`src/rtl/disp_pkg.sv`:
```
// Shared types and constants for the seven-segment scan controller.
// Optional build macro used by the controller: SCAN_BLANK_EN.
package disp_pkg;

    typedef enum logic {
        DRIVE = 1'b0,
        BLANK = 1'b1
    } scan_state_t;

    localparam logic [6:0] SEG_OFF = 7'h7F;
    localparam logic [7:0] AN_OFF  = 8'hFF;

    // Active-low {g,f,e,d,c,b,a} patterns for hex values 0..F.
    localparam logic [6:0] HEX_SEG [16] = '{
        7'h40, 7'h79, 7'h24, 7'h30, 7'h19, 7'h12, 7'h02, 7'h78,
        7'h00, 7'h10, 7'h08, 7'h03, 7'h46, 7'h21, 7'h06, 7'h0E
    };

    // Next enabled digit strictly after cur, wrapping; holds when the mask is empty.
    function automatic logic [2:0] next_enabled(input logic [2:0] cur, input logic [7:0] en);
        logic [2:0] res;
        logic [2:0] cand;
        logic       found;
        res   = cur;
        found = 1'b0;
        for (int k = 1; k <= 8; k++) begin
            cand = cur + 3'(k);
            if (!found && en[cand]) begin
                res   = cand;
                found = 1'b1;
            end
        end
        return res;
    endfunction

endpackage

```
`src/rtl/disp_scan_ctrl_if.sv`:
```
// Display-side bundle: digit data and masks in, pin drive and scan index out.
interface disp_scan_if;
    logic [31:0] digits;
    logic [7:0]  dp_in;
    logic [7:0]  dig_en;
    logic [7:0]  blink_en;
    logic        blink_phase;
    logic [7:0]  an_out;
    logic [6:0]  seg_out;
    logic        dp_out;
    logic [2:0]  scan_idx;

    modport master (
        output digits, dp_in, dig_en, blink_en, blink_phase,
        input  an_out, seg_out, dp_out, scan_idx
    );

    modport slave (
        input  digits, dp_in, dig_en, blink_en, blink_phase,
        output an_out, seg_out, dp_out, scan_idx
    );
endinterface

```
`src/rtl/seg_hex_decode.sv`:
```
// Combinational hex nibble to active-low seven-segment pattern.
module seg_hex_decode
    import disp_pkg::*;
(
    input  logic [3:0] nibble,
    output logic [6:0] seg
);
    assign seg = HEX_SEG[nibble];
endmodule

```
`src/rtl/disp_scan_ctrl.sv`:
```
// Eight-digit multiplexed display scanner with registered pin outputs.
// Define SCAN_BLANK_EN to insert BLANK_CYC dead cycles between digits.
module disp_scan_ctrl
    import disp_pkg::*;
#(
    parameter int DIV       = 100000,
    parameter int BLANK_CYC = 8
) (
    input  logic        clk,
    input  logic        rst_n,
    disp_scan_if.slave  bus
);
    localparam int CNT_MAX = (DIV > BLANK_CYC) ? DIV : BLANK_CYC;
    localparam int CNT_W   = $clog2(CNT_MAX);

    scan_state_t       state, state_nxt;
    logic [CNT_W-1:0]  cnt, cnt_nxt;
    logic [2:0]        idx, idx_nxt;
    logic              drive_last;
    logic [3:0]        nibble;
    logic [6:0]        seg_dec;
    logic              an_on;
    logic [7:0]        an_q;
    logic [6:0]        seg_q;
    logic              dp_q;

    assign drive_last = (cnt == CNT_W'(DIV - 1));

`ifdef SCAN_BLANK_EN
    logic blank_last;
    assign blank_last = (cnt == CNT_W'(BLANK_CYC - 1));
`endif

    always_ff @(posedge clk or negedge rst_n) begin
        if (!rst_n) begin
            state <= DRIVE;
            cnt   <= '0;
            idx   <= 3'd0;
        end else begin
            state <= state_nxt;
            cnt   <= cnt_nxt;
            idx   <= idx_nxt;
        end
    end

    // The counter only ever reaches the terminal value of the current state before clearing.
    always_comb begin
        state_nxt = state;
        cnt_nxt   = cnt + 1'b1;
        idx_nxt   = idx;
        case (state)
            DRIVE: begin
                if (drive_last) begin
                    cnt_nxt = '0;
`ifdef SCAN_BLANK_EN
                    state_nxt = BLANK;
`else
                    idx_nxt = next_enabled(idx, bus.dig_en);
`endif
                end
            end
            BLANK: begin
`ifdef SCAN_BLANK_EN
                if (blank_last) begin
                    cnt_nxt   = '0;
                    idx_nxt   = next_enabled(idx, bus.dig_en);
                    state_nxt = DRIVE;
                end
`else
                cnt_nxt   = '0;
                state_nxt = DRIVE;
`endif
            end
        endcase
    end

    assign nibble = bus.digits[{idx, 2'b00} +: 4];

    seg_hex_decode u_dec (
        .nibble (nibble),
        .seg    (seg_dec)
    );

    assign an_on = (state == DRIVE) && bus.dig_en[idx] &&
                   !(bus.blink_en[idx] && bus.blink_phase);

    always_ff @(posedge clk or negedge rst_n) begin
        if (!rst_n) begin
            an_q  <= AN_OFF;
            seg_q <= SEG_OFF;
            dp_q  <= 1'b1;
        end else if (an_on) begin
            an_q  <= ~(8'b1 << idx);
            seg_q <= seg_dec;
            dp_q  <= ~bus.dp_in[idx];
        end else begin
            an_q  <= AN_OFF;
            seg_q <= SEG_OFF;
            dp_q  <= 1'b1;
        end
    end

    assign bus.an_out   = an_q;
    assign bus.seg_out  = seg_q;
    assign bus.dp_out   = dp_q;
    assign bus.scan_idx = idx;

endmodule

```
`src/flat_wrapper.sv`:
```
// flat-port wrapper written by rule: the top's interface ports become plain ports
module disp_scan_ctrl_flat import disp_pkg::*;
#(
    parameter int DIV       = 100000,
    parameter int BLANK_CYC = 8
)
  (clk, rst_n, bus_digits, bus_dp_in, bus_dig_en, bus_blink_en, bus_blink_phase, bus_an_out, bus_seg_out, bus_dp_out, bus_scan_idx);
  disp_scan_if bus_i ();
  input  logic clk;
  input  logic rst_n;
  input wire logic [$bits(bus_i.digits)-1:0] bus_digits;
  input wire logic [$bits(bus_i.dp_in)-1:0] bus_dp_in;
  input wire logic [$bits(bus_i.dig_en)-1:0] bus_dig_en;
  input wire logic [$bits(bus_i.blink_en)-1:0] bus_blink_en;
  input wire logic [$bits(bus_i.blink_phase)-1:0] bus_blink_phase;
  output wire logic [$bits(bus_i.an_out)-1:0] bus_an_out;
  output wire logic [$bits(bus_i.seg_out)-1:0] bus_seg_out;
  output wire logic [$bits(bus_i.dp_out)-1:0] bus_dp_out;
  output wire logic [$bits(bus_i.scan_idx)-1:0] bus_scan_idx;
  assign bus_i.digits = bus_digits;
  assign bus_i.dp_in = bus_dp_in;
  assign bus_i.dig_en = bus_dig_en;
  assign bus_i.blink_en = bus_blink_en;
  assign bus_i.blink_phase = bus_blink_phase;
  assign bus_an_out = bus_i.an_out;
  assign bus_seg_out = bus_i.seg_out;
  assign bus_dp_out = bus_i.dp_out;
  assign bus_scan_idx = bus_i.scan_idx;
  disp_scan_ctrl #(.DIV(DIV), .BLANK_CYC(BLANK_CYC)) u_core (.clk(clk), .rst_n(rst_n), .bus(bus_i));
endmodule
```
`config.mk`:
```
export PLATFORM = asap7
export DESIGN_NAME = disp_scan_ctrl_flat
export DESIGN_NICKNAME = d
export VERILOG_FILES = /design/src/rtl/disp_pkg.sv /design/src/rtl/disp_scan_ctrl_if.sv /design/src/rtl/seg_hex_decode.sv /design/src/rtl/disp_scan_ctrl.sv /design/src/flat_wrapper.sv
export SDC_FILE = /design/constraint.sdc
export NUM_CORES = 1
export LEC_CHECK = 0
export ABC_AREA = 1
export BUFFER_PORTS_ARGS = -buffer_cell BUFx2_ASAP7_75t_R
export CAP_MARGIN = 10
export CORE_UTILIZATION = 50
export CORNER = TC
export DETAILED_ROUTE_END_ITERATION = 12
export GPL_TIMING_DRIVEN = 1
export PLACE_DENSITY_LB_ADDON = 0.2
export SLEW_MARGIN = 20
export SYNTH_ARGS = -nofsm -noshare
export SYNTH_HDL_FRONTEND = slang
export SYNTH_HIERARCHICAL = 1
export SYNTH_MINIMUM_KEEP_SIZE = 0
export SYNTH_SLANG_ARGS = --single-unit
```
`constraint.sdc`:
```
# times in ps, capacitances in fF
create_clock -name clk -period 645 [get_ports clk]
set_input_delay 96.75 -clock clk [delete_from_list [all_inputs] [get_ports clk]]
set_output_delay 96.75 -clock clk [all_outputs]
set_load 0.5 [all_outputs]
```
## Word level (Yosys, flattened, before mapping)

Memory sizes are Yosys's and may differ from the RTL's.
Index checks and enable logic that the tools add are counted.

| storage, ports and cells | value |
|---|---|
| flip-flop bits (word level) | 36 |
| latch bits | 0 |
| bits in writable memories | 0 |
| bits in read-only memories | 112 |
| input port bits | 59 |
| output and inout bits | 19 |
| word-level logic and storage cells | 96 |
| memories | 1 |

Memories:

| name | words | bits a word | read ports | clocked after Yosys merged registers in | write ports | RTL line | text |
|---|---|---|---|---|---|---|---|
| (no name shown) | 16 | 7 | 1 | 0 | 0 | seg_hex_decode.sv:8 | `assign seg = HEX_SEG[nibble];` |

| cells by class | value |
|---|---|
| add/subtract/negate cells | 8 |
| multiply operators | 0 |
| div/mod/pow operators | 0 |
| magnitude comparators | 9 |
| equality and inequality tests | 1 |
| shift operators | 2 |
| multiplexer cells | 47 |
| bitwise gates (word level) | 4 |
| reduce and logical (&&, ||, !) cells | 19 |

Operator list:

| operator | number |
|---|---|
| < comparator 3 x 4 -> 1 bit, second input constant | 8 |
| indexed part select 32 x 6 -> 4 bit | 1 |
| binary-select mux 1 bit (select 3 bit) | 10 |
| 2-to-1 mux 1 bit | 25 |
| 2-to-1 mux 3 bit | 7 |
| 2-to-1 mux 7 bit | 3 |
| adder 17 x 1 -> 17 bit, second input constant | 1 |
| equality test 17 bit, second input constant | 1 |
| 2-to-1 mux 17 bit | 1 |
| adder 3 bit, second input constant | 4 |
| logical AND 1 bit | 9 |
| zero test 1 bit | 8 |
| 2-to-1 mux 8 bit | 1 |
| inverter 8 bit | 1 |
| << shifter 1 x 3 -> 8 bit, first input constant | 1 |
| nonzero test 7 bit | 1 |
| adder 3 x 2 -> 3 bit, second input constant | 2 |
| >= comparator 5 bit, second input constant | 1 |
| inverter 4 -> 5 bit | 1 |
| adder 3 x 1 -> 3 bit, second input constant | 1 |
| AND reduction 3 bit | 1 |
| inverter 1 bit | 2 |

## Logic depth before layout (Yosys ltp)

Gate-level depths: netlist of the first run.

| logic depth | value |
|---|---|
| depth after elaboration | 33 |
| gate-level depth with buffers | 15 |
| depth with buffers taken out | 14 |

## Hierarchy

Netlist of the first run, hierarchy kept.

By module, submodules not included:

| module | instances | cells each | area each (sq um) | sequential area each (sq um) |
|---|---|---|---|---|
| disp_scan_ctrl | 1 | 341 | 44.382 | 13.647 |
| seg_hex_decode | 1 | 39 | 4.505 | 0.000 |

## Worst setup path after synthesis of the first run

Ideal clock, no wire load.

| path | value |
|---|---|
| path type | reg-to-reg |
| start | register u_core.idx[1], in the netlist u_core/bus.scan_idx[1] |
| end | register u_core.seg_q[0], in the netlist u_core/bus.seg_out[0] |
| setup time | 19.6 ps |
| data arrival time | 366.5 ps |
| required time | 625.4 ps |
| slack | 258.9 ps |
| cell stages (with the launch flop) | 16 |
| period minus slack after synthesis | 386.1 ps |
| cell sequence | DFFASRHQNx1 BUFx6f INVx2 BUFx6f NOR2x1 BUFx2 AO22x1 OA21x2 AO21x1 BUFx12f INVx4 NAND2x1 NOR2x1 NOR2x1 NAND2x2 AO21x1 |

| between the ends | value |
|---|---|
| word-level cells in the longest chain between the ends | 6 |
| elaborated cells on any way between the ends | 13 |

Ends and longest elaborated chain:

| item | RTL line | text |
|---|---|---|
| from (decl) | disp_scan_ctrl.sv:18 | `logic [2:0] idx, idx_nxt;` |
| from (signal assigned) | disp_scan_ctrl.sv:42 | `idx <= idx_nxt;` |
| indexed part select 32 x 6 -> 4 bit | disp_scan_ctrl.sv:77 | `assign nibble = bus.digits[{idx, 2'b00} +: 4];` |
| named net u_core.nibble[1] | disp_scan_ctrl.sv:20 | `logic [3:0] nibble;` |
| inverter 4 -> 5 bit (implied by the code) | seg_hex_decode.sv:8 |  |
| memory read (16 x 7 bit) | -- |  |
| 2-to-1 mux 7 bit (implied by the code) (2 in a row) | seg_hex_decode.sv:8 |  |
| named net u_core.seg_dec[0] | disp_scan_ctrl.sv:21 | `logic [6:0] seg_dec;` |
| 2-to-1 mux 7 bit | disp_scan_ctrl.sv:92 | `end else if (an_on) begin` |
| to (signal assigned) | disp_scan_ctrl.sv:94 | `seg_q <= seg_dec;` |
| to (decl) | disp_scan_ctrl.sv:24 | `logic [6:0] seg_q;` |

The timed path passes the listed nets, and every way through them passes these cells. The select of a mux whose other input is x is not followed.
A chain may end at the register's enable or synchronous reset.

## Worst setup path in the final report of the first run

Ends and elaborated chain as after synthesis.

==> results of run 1 <==
[critical path, delay by kind of cell, from the launching register on]
kind                   cells  cell delay, ps
AOI/OAI and AO/OA          4             144
DFF                        1             116
buffers and inverters      2              80
and+or+nand+nor            5             116
[how the worst min path moves through the flow]
stage / from / endpoint / slack (ps) / depth (start not counted)
after CTS: u_core/cnt[0] / u_core/cnt[0] / 54 / 0
after floorplan: u_core/cnt[0] / u_core/cnt[0] / 51 / 0
after global routing: u_core/cnt[0] / u_core/cnt[0] / 55 / 0
after detailed placement: u_core/cnt[0] / u_core/cnt[0] / 53 / 0
final: u_core/cnt[0] / u_core/cnt[0] / 53 / 0
after global placement: u_core/cnt[0] / u_core/cnt[0] / 52 / 0
[through the flow]
stage | instance area (um2) | util (%)
detailed placement | 55.9 | 58.5
finish | 56.6 | 59.2
floorplan | 50.4 | -
global route | 56.6 | 59.2
global placement | 55.9 | 58.5
CTS | 56.6 | 59.2
[area by class of cell]
cell class	instances	area, um2
timing repair buffer	78	5.70
tap	72	2.10
multi-input combinational	273	30.3
inverter	54	2.62
tie	36	1.57
clock buffer	7	0.642
fill	537	39.0
sequential	36	13.6
[layer usage]
metal | vias up | wire length (um)
M1 | 1433 | -
M2 | 1835 | 306
M3 | 202 | 437
M4 | 48 | 86
M5 | 0 | 49
M6 | 0 | 0
M7 | - | 0
[logic make-up after synthesis]
family,after synthesis,synth area share [%]
simple gates,144,30.1
compound gates,114,26.9
buf+inv,70,10.1
flops,36,27.9
xor+xnor,15,4.92
other cells,1,0.0895
[synthesized netlist by cell type (3+ instances only)]
master / count / area (um2)
AO22x1: 16 / 2.10
BUFx12f: 4 / 1.05
AND4x1: 3 / 0.306
AO21x1: 20 / 1.75
OR3x1: 10 / 0.875
INVx2: 6 / 0.350
AND5x1: 3 / 0.350
BUFx2: 6 / 0.437
OA21x2: 13 / 1.33
AOI221x1: 3 / 0.612
NAND2x1: 38 / 3.32
DFFASRHQNx1: 36 / 13.6
AND2x2: 7 / 0.612
XNOR2x2: 3 / 0.481
OAI21x1: 24 / 2.80
NAND3x1: 6 / 0.962
BUFx6f: 5 / 0.729
INVx1: 45 / 1.97
AO221x1: 4 / 0.583
AOI21x1: 29 / 3.38
NOR2x1: 45 / 3.94
XOR2x2: 12 / 1.92
AND3x1: 15 / 1.31
NAND2x2: 9 / 1.31
[state kept, by name, summed over array words and instances (netlist names)]
| signal | flops |
|---|---|
| u_core/cnt | 17 |
| u_core/bus.an_out | 8 |
| u_core/bus.seg_out | 7 |
| u_core/bus.scan_idx | 3 |
| u_core/bus.dp_out | 1 |
[power groups by stage]
stage	registers (mW)	logic, mW	clock network (mW)
finish	0.0482	0.0306	0.0358
global route	0.0482	0.0324	0.0383
CTS	0.0482	0.0307	0.0365
detailed placement	0.0498	0.0307	0
global placement	0.0498	0.0305	0
floorplan	0.0498	0.0216	0
==> out/metrics.yaml, run 1 <==
placement:
  dp_worst_setup_slack_ps: 173
  dpl.cell_count: 549
  gp_congestion: 0.554
  dp_hpwl_um: 747
  portBuffers: 77
worst_setup_path:
  worstPathMaxFanout: 13
  reg2reg_depth: 11
  r2r_end: "u_core/bus.seg_out[0]"
  r2r_setup_slack_ps: 165
  endpoint_kind: "flop"
  cpPeakStageDelay_ps: 116
  slowest_stage: "DFFASRHQNx1"
  crit_end: "u_core/bus.seg_out[0]"
  cp.arrival_ps: 513
  crit_chain: "INVx2 > NOR2x1 > AO22x1 > OA21x2 > AO21x1 > INVx8 > NAND2x1 > NOR2x1 > NOR2x1 > NAND2x2 > AO21x1"
  cp_common_cell: "NOR2x1"
  critPathLaunchType: "flop"
  worstPathRequired_ps: 678
  r2r-start: "u_core/bus.scan_idx[1]"
  crit_start: "u_core/bus.scan_idx[1]"
  worstSetupPathType: "reg -> reg"
pwr:
  power_leakage_nw: 42.2
  pwr_density_cell_nw_per_um2: 2030
  power_frac_clock_pct: 31.3
  p_int_mw: 0.0770
  power_frac_comb_pct: 26.7
  vdd_drop_max_mv: 0.797
  power_mw: 0.115
  switching_power_mw: 0.0376
  seqPwrFrac_pct: 42.0
  p_sw_share_pct: 32.8
timing:
  slew_viol_final: 0
  holdWs_ps: 53.0
  fmax_ghz: 2.08
  tns_ps: 0
  fin_ws_ps: 165
  slew-limit-headroom_pct: 43.8
  grt_setup_unrepaired: "false"
  fin_skew_ps: 5.54
  finalSetupViolCount: 0
  hold_viol: 0
  timing.final.crit_share_pct: 74.4
  tightest_slew_ps: 180
  finalCriticalPeriod_ps: 480
global_route:
  grt.busiest_layer: "M2"
  grt_pass1_vias: 3496
  m2_usage_pct: 17.1
  grt_use_m3_pct: 16.7
  grtUsageTotal_pct: 8.10
  grt_pass1_wl_um: 1500
  use_m4_pct: 2.52
  grt_max_degree: 37
  gr-total-overflow: 0
logic_synthesis:
  ys_ff_latch: 36
  avgSynthCellArea_um2: 0.129
  ys.flop_type: "DFFASRHQNx1"
  synthesis.area_um2: 48.9
  ys_async_sr_fraction_pct: 100
  yosysWarnings: 34
  synthCells: 380
  synthDistinctLibCells: 38
  ys_seq_area_share_pct: 27.9
cts:
  clkLatencyLatePin_ps: 52
  hold_buffers: 0
  clkSinkCount: 36
  clkTransAtPathRegs_ps: 32
  cts_setup_buffers: 0
  cts_tree: "done"
  post_cts_resized: 0
  htreeDepth: 2
  tritoncts.num_buffers: 5
  clockBufferDepth: 2
  clockRootBuffer: "BUFx2"
cells_and_area:
  finalNonFillerCells: 556
  drive_gt1_share_pct: 30.8
  final_cell_mix: "BUFx2 (83), INVx1 (45), NOR2x1 (45)"
  mostFrequentLayoutCell: "BUFx2"
  nNetsFinal: 543
  antenna_cells: 0
  syn_to_final_growth_pct: 15.7
route:
  drcViolationCount: 0
  vias_per_cell: 6.33
  routedWlPerCell_um: 1.58
  vias: 3518
  antenna_left: 0
  wl_um: 879
  drt_iter0_drc: 104
  dr.pass1.iters: 3
flow_run:
  cap_viol_max_count: 0
floorplan:
  boundaryPins: 78
  core_region_area_um2: 95.5
  initial_utilization_pct: 51.2
  die_y_um: 11.9
  die_w_um: 11.9
  die_area_um2: 141
  core.rowCount: 36
min_path:
  hold_class: "reg -> reg"
run_status:
  outcome: "completed"
No activity file was read; power rests on OpenSTA's default activity.
==> run 2: changes to the inputs <==
- ABC_AREA: 1 -> 0
- clock period: 645 -> 390 ps (I/O delays scaled with it)
==> out/metrics.yaml, run 2 <==
worst_setup_path:
  cpPeakStageDelay_ps: 70  # was 116 ps
  worstPathRequired_ps: 431  # was 678 ps
  crit_chain: "BUFx3 > NAND2x1 > OA211x2 > OR3x1 > AND4x1 > AND5x1 > AND2x2 > OA33x2 > OA21x2"  # was INVx2 > NOR2x1 > AO22x1 > OA21x2 > AO21x1 > INVx8 > NAND2x1 > NOR2x1 > NOR2x1 > NAND2x2 > AO21x1
  cp_num_buf_inv: 1  # was 2
  slowest_stage: "DFFASRHQNx1"  # unchanged
  r2r_setup_slack_ps: 7  # was 165 ps
  cp.arrival_ps: 423  # was 513 ps
  critPathLaunchType: "flop"  # unchanged
  endpoint_kind: "flop"  # unchanged
  cp_top_family: "simple AND/OR/NAND/NOR gates"  # was compound AO/OA/AOI/OAI gates
  worstSetupPathType: "reg -> reg"  # unchanged
  worstPathMaxFanout: 18  # was 13
route:
  wl_um: 853  # was 879 um
  dr.pass1.iters: 3  # unchanged
  vias: 3340  # was 3,518
  maxUsedRoutingLayer: "M5"  # unchanged
  wl_m3_um: 411  # was 437 um
  drt_iter0_drc: 101  # was 104
  routedWlPerCell_um: 1.64  # was 1.58 um
  vias_per_cell: 6.41  # was 6.33
  drcViolationCount: 0  # unchanged
  antenna_left: 0  # unchanged
  wl_m2_um: 317  # was 306 um
  wl_m4_um: 104  # was 86 um
logic_synthesis:
  ys_async_sr_fraction_pct: 100  # unchanged
  synth_top_area_cell: "DFFASRHQNx1"  # unchanged
  ys_top_cells_by_area: "DFFASRHQNx1 (33%), AO21x1 (6.7%), OA211x2 (6.4%)"  # was DFFASRHQNx1 (28%), NOR2x1 (8.1%), AOI21x1 (6.9%)
  synth_top_area_share_pct: 32.8  # was 27.9%
  ys_ff_latch: 36  # unchanged
  yosysWarnings: 34  # unchanged
  synthDistinctLibCells: 37  # was 38
  synthCells: 327  # was 380
  yosysMostFrequentCell: "INVx1"
  ys_seq_area_share_pct: 32.8  # was 27.9%
  avgSynthCellArea_um2: 0.127  # was 0.129 um2
  synthesis.area_um2: 41.6  # was 48.9 um2
  synthTopCellsByCount: "INVx1 (39), DFFASRHQNx1 (36), AO21x1 (32)"  # was INVx1 (45), NOR2x1 (45), NAND2x1 (38)
  ys.flop_type: "DFFASRHQNx1"  # unchanged
timing:
  tightest_slew_ps: 187  # was 180 ps
  slew_viol_final: 0  # unchanged
  slew-limit-headroom_pct: 41.5  # was 43.8%
  fmax_ghz: 2.61  # was 2.08 GHz
  fin_skew_ps: 5.70  # was 5.54 ps
  grt_setup_unrepaired: "false"  # unchanged
  finalSetupViolCount: 0  # unchanged
  timing.final.crit_share_pct: 98.2  # was 74.4%
  finalCriticalPeriod_ps: 383  # was 480 ps
  hold_viol: 0  # unchanged
  tns_ps: 0  # unchanged
cts:
  clockBufferDepth: 2  # unchanged
  hold_buffers: 0  # unchanged
  post_cts_resized: 0  # unchanged
  cts_tree: "done"  # unchanged
  cts_setup_buffers: 0  # unchanged
  clkSinkCount: 36  # unchanged
  htreeDepth: 2  # unchanged
  clockRootBuffer: "BUFx2"  # unchanged
  clkTransAtPathRegs_ps: 35  # was 32 ps
  tritoncts.num_buffers: 5  # unchanged
  clkLatencyLatePin_ps: 54  # was 52 ps
pwr:
  switching_power_mw: 0.0605  # was 0.0376 mW
  power_frac_clock_pct: 33.2  # was 31.3%
  seqPwrFrac_pct: 42.1  # was 42.0%
  power_mw: 0.194  # was 0.115 mW
  vdd_drop_max_mv: 1.44  # was 0.797 mV
  power_leakage_nw: 44.1  # was 42.2 nW
  pwr_density_cell_nw_per_um2: 3700  # was 2030 nW/um2
  p_sw_share_pct: 31.3  # was 32.8%
  p_int_mw: 0.133  # was 0.0770 mW
  power_frac_comb_pct: 24.7  # was 26.7%
global_route:
  grt_max_degree: 37  # unchanged
  grt_pass1_wl_um: 1420  # was 1500 um
  grt_pass1_vias: 3251  # was 3,496
  grtUsageTotal_pct: 8.68  # was 8.10%
  gr-total-overflow: 0  # unchanged
cells_and_area:
  finalNonFillerCells: 521  # was 556
  nNetsFinal: 513  # was 543
  antenna_cells: 0  # unchanged
  mostFrequentLayoutCell: "BUFx2"  # unchanged
  largest_reg_flops: 17  # unchanged
  largest-register: "u_core/cnt"  # unchanged
  drive_gt1_share_pct: 46.4  # was 30.8%
  final_cell_mix: "BUFx2 (82), INVx1 (39), DFFASRHQNx1 (36), TIEHIx1 (36), AO21x1 (32)"  # was BUFx2 (83), INVx1 (45), NOR2x1 (45)
  syn_to_final_growth_pct: 25.9  # was 15.7%
  fin_util_pct: 64.8  # was 59.2%
floorplan:
  die_y_um: 11.1  # was 11.9 um
  initial_utilization_pct: 51.5  # was 51.2%
  core.rowCount: 33  # was 36
  die_area_um2: 124  # was 141 um2
  die_w_um: 11.1  # was 11.9 um
  core_region_area_um2: 80.8  # was 95.5 um2
  boundaryPins: 78  # unchanged
min_path:
  hold_class: "in -> async"  # was reg -> reg
placement:
  dpl.cell_count: 513  # was 549
  gp_congestion: 0.558  # was 0.554
  portBuffers: 77  # unchanged
  dp_hpwl_um: 715  # was 747 um
flow_run:
  cap_viol_max_count: 0  # unchanged
run_status:
  outcome: "completed"  # unchanged
[run 2: cell types whose count changed after synthesis, sizes merged, moves of 16 or more]
cell	previous run	this run
AOI21	29	1
NAND2	47	28
AND2	7	32
NOR2	47	7
OAI21	24	8
OA211	1	23
[run 2: power by group through the flow]
| stage | Sequential [mW] | Combinational, mW | Clock [mW] |
|---|---|---|---|
| after global placement | 0.0843 | 0.0471 | 0 |
| after CTS | 0.0815 | 0.0478 | 0.0651 |
| after detailed placement | 0.0844 | 0.0477 | 0 |
| final | 0.0815 | 0.0477 | 0.0643 |
| after floorplan | 0.0843 | 0.0301 | 0 |
| after global routing | 0.0815 | 0.0507 | 0.0683 |
[run 2: layout make-up]
cell class	count	area, um2
fillers	450	28.5
multi-input cells	234	24.9
flip-flops and latches	36	13.6
repair buffers	99	7.71
well taps	66	1.92
inverters	42	1.91
tie cells	36	1.57
clock buffers	6	0.569
clock inverters	2	0.160
[run 2: per-stage QoR]
step	worst slack (ps)	hold slack [ps]	cell area, um2
2_1_floorplan	0.665	31.8	43.1
3_3_place_gp	21.1	68.4	51.6
3_5_place_dp	14.8	69.0	51.6
4_1_cts	10.7	32.8	52.4
5_1_grt	0.235	30.0	52.4
6_report	7.16	29.8	52.4
[run 2: kinds of logic after synthesis]
group                    Yosys count  synth area share [%]
AO/OA/AOI/OAI                     95                  25.8
XOR/XNOR                          18                  6.94
adder cells (fa/ha/maj)            1                 0.315
buffers and inverters             56                  7.29
flip-flops                        36                  32.8
other                              1                 0.105
AND/OR/NAND/NOR                  120                  26.7
[run 2: worst reg2reg max path: stages, from the launching register on]
cell and delay [ps]:
DFFASRHQNx1 70, BUFx3 40, NAND2x1 26, OA211x2 31, OR3x1 25, AND4x1 50
AND5x1 55, AND2x2 29, OA33x2 26, OA21x2 20
[run 2: final timing paths]
check	startpoint	endpoint	cells past startpoint
hold / removal	rst_n	u_core/cnt[14]	1
setup reg to reg	u_core/bus.scan_idx[1]	u_core/bus.scan_idx[1]	9
hold reg to reg	u_core/cnt[0]	u_core/cnt[0]	1
setup / recovery	u_core/bus.scan_idx[1]	u_core/bus.scan_idx[1]	9
min in group clk	bus_blink_phase	u_core/bus.an_out[6]	4
max in group asynchronous	rst_n	u_core/bus.seg_out[4]	1
[run 2: layer usage]
metal / track usage [%] / vias up
M7: 0 / -
M6: 0 / 0
M5: 2.04 / 0
M4: 4.74 / 24
M3: 17.9 / 177
M2: 17.7 / 1788
M1: - / 1351
==> run 3: changes to the inputs <==
- SETUP_SLACK_MARGIN: unset -> 10.0
- SYNTH_HIERARCHICAL: 1 -> unset
- SYNTH_MINIMUM_KEEP_SIZE: 0 -> unset
==> out/metrics.yaml, run 3 <==
route:
  antenna_left: 0  # unchanged
  vias_per_cell: 6.45  # was 6.41
  dr.pass1.iters: 4  # was 3
  drcViolationCount: 0  # unchanged
  wl_um: 893  # was 853 um
  routedWlPerCell_um: 1.68  # was 1.64 um
  vias: 3421  # was 3,340
  drt_iter0_drc: 134  # was 101
cells_and_area:
  mostFrequentLayoutCell: "BUFx2"  # unchanged
  largest-register: "u_core.cnt"  # was u_core/cnt
  finalNonFillerCells: 530  # was 521
  fin_util_pct: 66.1  # was 64.8%
  largest_reg_flops: 17  # unchanged
  syn_to_final_growth_pct: 27.0  # was 25.9%
  final_cell_mix: "BUFx2 (82), AO21x1 (39), DFFASRHQNx1 (36), TIEHIx1 (36), INVx1 (34)"  # was BUFx2 (82), INVx1 (39), DFFASRHQNx1 (36), TIEHIx1 (36), AO21x1 (32)
  fillCellCount: 461  # was 450
  drive_gt1_share_pct: 42.5  # was 46.4%
  antenna_cells: 0  # unchanged
  design_area_um2: 54.1  # was 52.4 um2
  nNetsFinal: 522  # was 513
worst_setup_path:
  crit_chain: "BUFx10 > NAND2x1 > OA211x2 > NOR3x1 > OR4x1 > OR4x1 > AO21x1 > AO21x1 > OA211x2"  # was BUFx3 > NAND2x1 > OA211x2 > OR3x1 > AND4x1 > AND5x1 > AND2x2 > OA33x2 > OA21x2
  cp.arrival_ps: 425  # was 423 ps
  worstPathRequired_ps: 442  # was 431 ps
  worstPathMaxFanout: 37  # was 18
  worstSetupPathType: "reg -> reg"  # unchanged
  slowest_stage: "DFFASRHQNx1"  # unchanged
  critPathLaunchType: "flop"  # unchanged
  reg2reg_depth: 9  # unchanged
  cpPeakStageDelay_ps: 65  # was 70 ps
  endpoint_kind: "flop"  # unchanged
floorplan:
  die_y_um: 11.2  # was 11.1 um
  core_region_area_um2: 81.8  # was 80.8 um2
  die_area_um2: 126  # was 124 um2
  initial_utilization_pct: 52.1  # was 51.5%
  boundaryPins: 78  # unchanged
  die_w_um: 11.2  # was 11.1 um
  core.rowCount: 33  # unchanged
global_route:
  grt_pass1_wl_um: 1490  # was 1420 um
  grt_max_degree: 38  # was 37
  grtUsageTotal_pct: 8.93  # was 8.68%
  gr-total-overflow: 0  # unchanged
  grt_pass1_vias: 3343  # was 3,251
timing:
  timing.final.crit_share_pct: 95.6  # was 98.2%
  slew-limit-headroom_pct: 44.3  # was 41.5%
  fin_skew_ps: 4.81  # was 5.70 ps
  tns_ps: 0  # unchanged
  finalSetupViolCount: 0  # unchanged
  grt_setup_unrepaired: "false"  # unchanged
  finalCriticalPeriod_ps: 373  # was 383 ps
  slew_viol_final: 0  # unchanged
  holdWs_ps: 32.6  # was 29.8 ps
  tightest_slew_ps: 178  # was 187 ps
  hold_viol: 0  # unchanged
  fin_ws_ps: 17.2  # was 7.16 ps
  fmax_ghz: 2.68  # was 2.61 GHz
logic_synthesis:
  yosysWarnings: 1  # was 34
  synth_top_area_share_pct: 32.0  # was 32.8%
  synth_top_area_cell: "DFFASRHQNx1"  # unchanged
  synthesis.area_um2: 42.6  # was 41.6 um2
  synthCells: 334  # was 327
  ys_top_cells_by_area: "DFFASRHQNx1 (32%), AO21x1 (8.0%), NAND2x1 (6.4%)"  # was DFFASRHQNx1 (33%), AO21x1 (6.7%), OA211x2 (6.4%)
  synthDistinctLibCells: 36  # was 37
  ys_async_sr_fraction_pct: 100  # unchanged
  ys_seq_area_share_pct: 32.0  # was 32.8%
  avgSynthCellArea_um2: 0.128  # was 0.127 um2
  synthTopCellsByCount: "AO21x1 (39), DFFASRHQNx1 (36), INVx1 (35)"  # was INVx1 (39), DFFASRHQNx1 (36), AO21x1 (32)
  ys_ff_latch: 36  # unchanged
  yosysMostFrequentCell: "AO21x1"  # was INVx1
  ys.flop_type: "DFFASRHQNx1"  # unchanged
cts:
  clockRootBuffer: "BUFx2"  # unchanged
  clkLatencyLatePin_ps: 52  # was 54 ps
  cts_tree: "done"  # unchanged
  htreeDepth: 2  # unchanged
  clkSinkCount: 36  # unchanged
  clkTransAtPathRegs_ps: 32  # was 35 ps
  clockBufferDepth: 2  # unchanged
  hold_buffers: 0  # unchanged
  tritoncts.num_buffers: 5  # unchanged
pwr:
  power_mw: 0.205  # was 0.194 mW
  power_leakage_nw: 46.9  # was 44.1 nW
  vdd_drop_max_mv: 1.49  # was 1.44 mV
  pwr_density_cell_nw_per_um2: 3790  # was 3700 nW/um2
flow_run:
  cap_viol_max_count: 0  # unchanged
placement:
  gp_congestion: 0.539  # was 0.558
  dpl.cell_count: 521  # was 513
  dp_worst_setup_slack_ps: 10.2  # was 14.8 ps
  portBuffers: 77  # unchanged
  dpl_cell_area_um2: 53.0  # was 51.6 um2
  dp_hpwl_um: 748  # was 715 um
run_status:
  outcome: "completed"  # unchanged
min_path:
  hold_class: "in -> async"  # unchanged
run 3: layout make-up:
type | count | area (um2) | share of cell area (%)
Sequential cell | 36 | 13.6 | 25.2
Tap cell | 66 | 1.92 | 3.56
Clock buffer | 8 | 0.948 | 1.75
Timing Repair Buffer | 104 | 8.27 | 15.3
Tie cell | 36 | 1.57 | 2.91
Multi-Input combinational cell | 245 | 26.2 | 48.4
Inverter | 35 | 1.55 | 2.86
run 3: final timing paths:
kind | startpoint | end | slack, ps
worst max register to register | u_core.bus.scan_idx[1] | u_core.bus.scan_idx[1] | 17
max in group asynchronous | rst_n | u_core.bus.dp_out | 274
min in group clk | bus_blink_phase | u_core.bus.an_out[4] | 56
worst min register to register | u_core.cnt[0] | u_core.cnt[0] | 68
worst min-delay path | rst_n | u_core.cnt[10] | 33
worst max-delay path | u_core.bus.scan_idx[1] | u_core.bus.scan_idx[1] | 17
run 3: cell families after synthesis:
group | synth area share (%)
flip-flops | 32.0
XOR/XNOR | 6.03
AO/OA/AOI/OAI | 26.9
buffers and inverters | 6.54
AND/OR/NAND/NOR | 28.1
adder cells (fa/ha/maj) | 0.308
other | 0.103
run 3: layer usage:
metal | global-route usage [%] | wire length [um] | vias up
M7 | 0 | 0 | -
M6 | 0 | 0 | 0
M2 | 19.2 | 325 | 1836
M1 | - | - | 1385
M3 | 18.1 | 438 | 179
M4 | 4.65 | 110 | 21
M5 | 1.64 | 19 | 0
run 3: report_power, final:
| part | switching, mW | leakage (nW) | internal (mW) | total (mW) |
|---|---|---|---|---|
| Combinational | 0.0221 | 39.3 | 0.0232 | 0.0454 |
| Sequential | 0.000557 | 6.38 | 0.0810 | 0.0816 |
| Clock | 0.0349 | 1.19 | 0.0429 | 0.0779 |
| Total | 0.0576 | 46.9 | 0.147 | 0.205 |
run 3: what timing repair did:
| item | 4_1_cts | 5_1_grt |
|---|---|---|
| setup buffers | 0 | 1 |
| resized for setup | 1 | 1 |
| pin swaps | 0 | 0 |
| endpoints found under the setup margin | 1 | 4 |
run 3: critical path, delay by kind of cell, from the launching register on:
kind / cells / cell delay (ps)
AOI/OAI and AO/OA: 4 / 119
DFF: 1 / 65
buffers and inverters: 1 / 33
and+or+nand+nor: 4 / 138
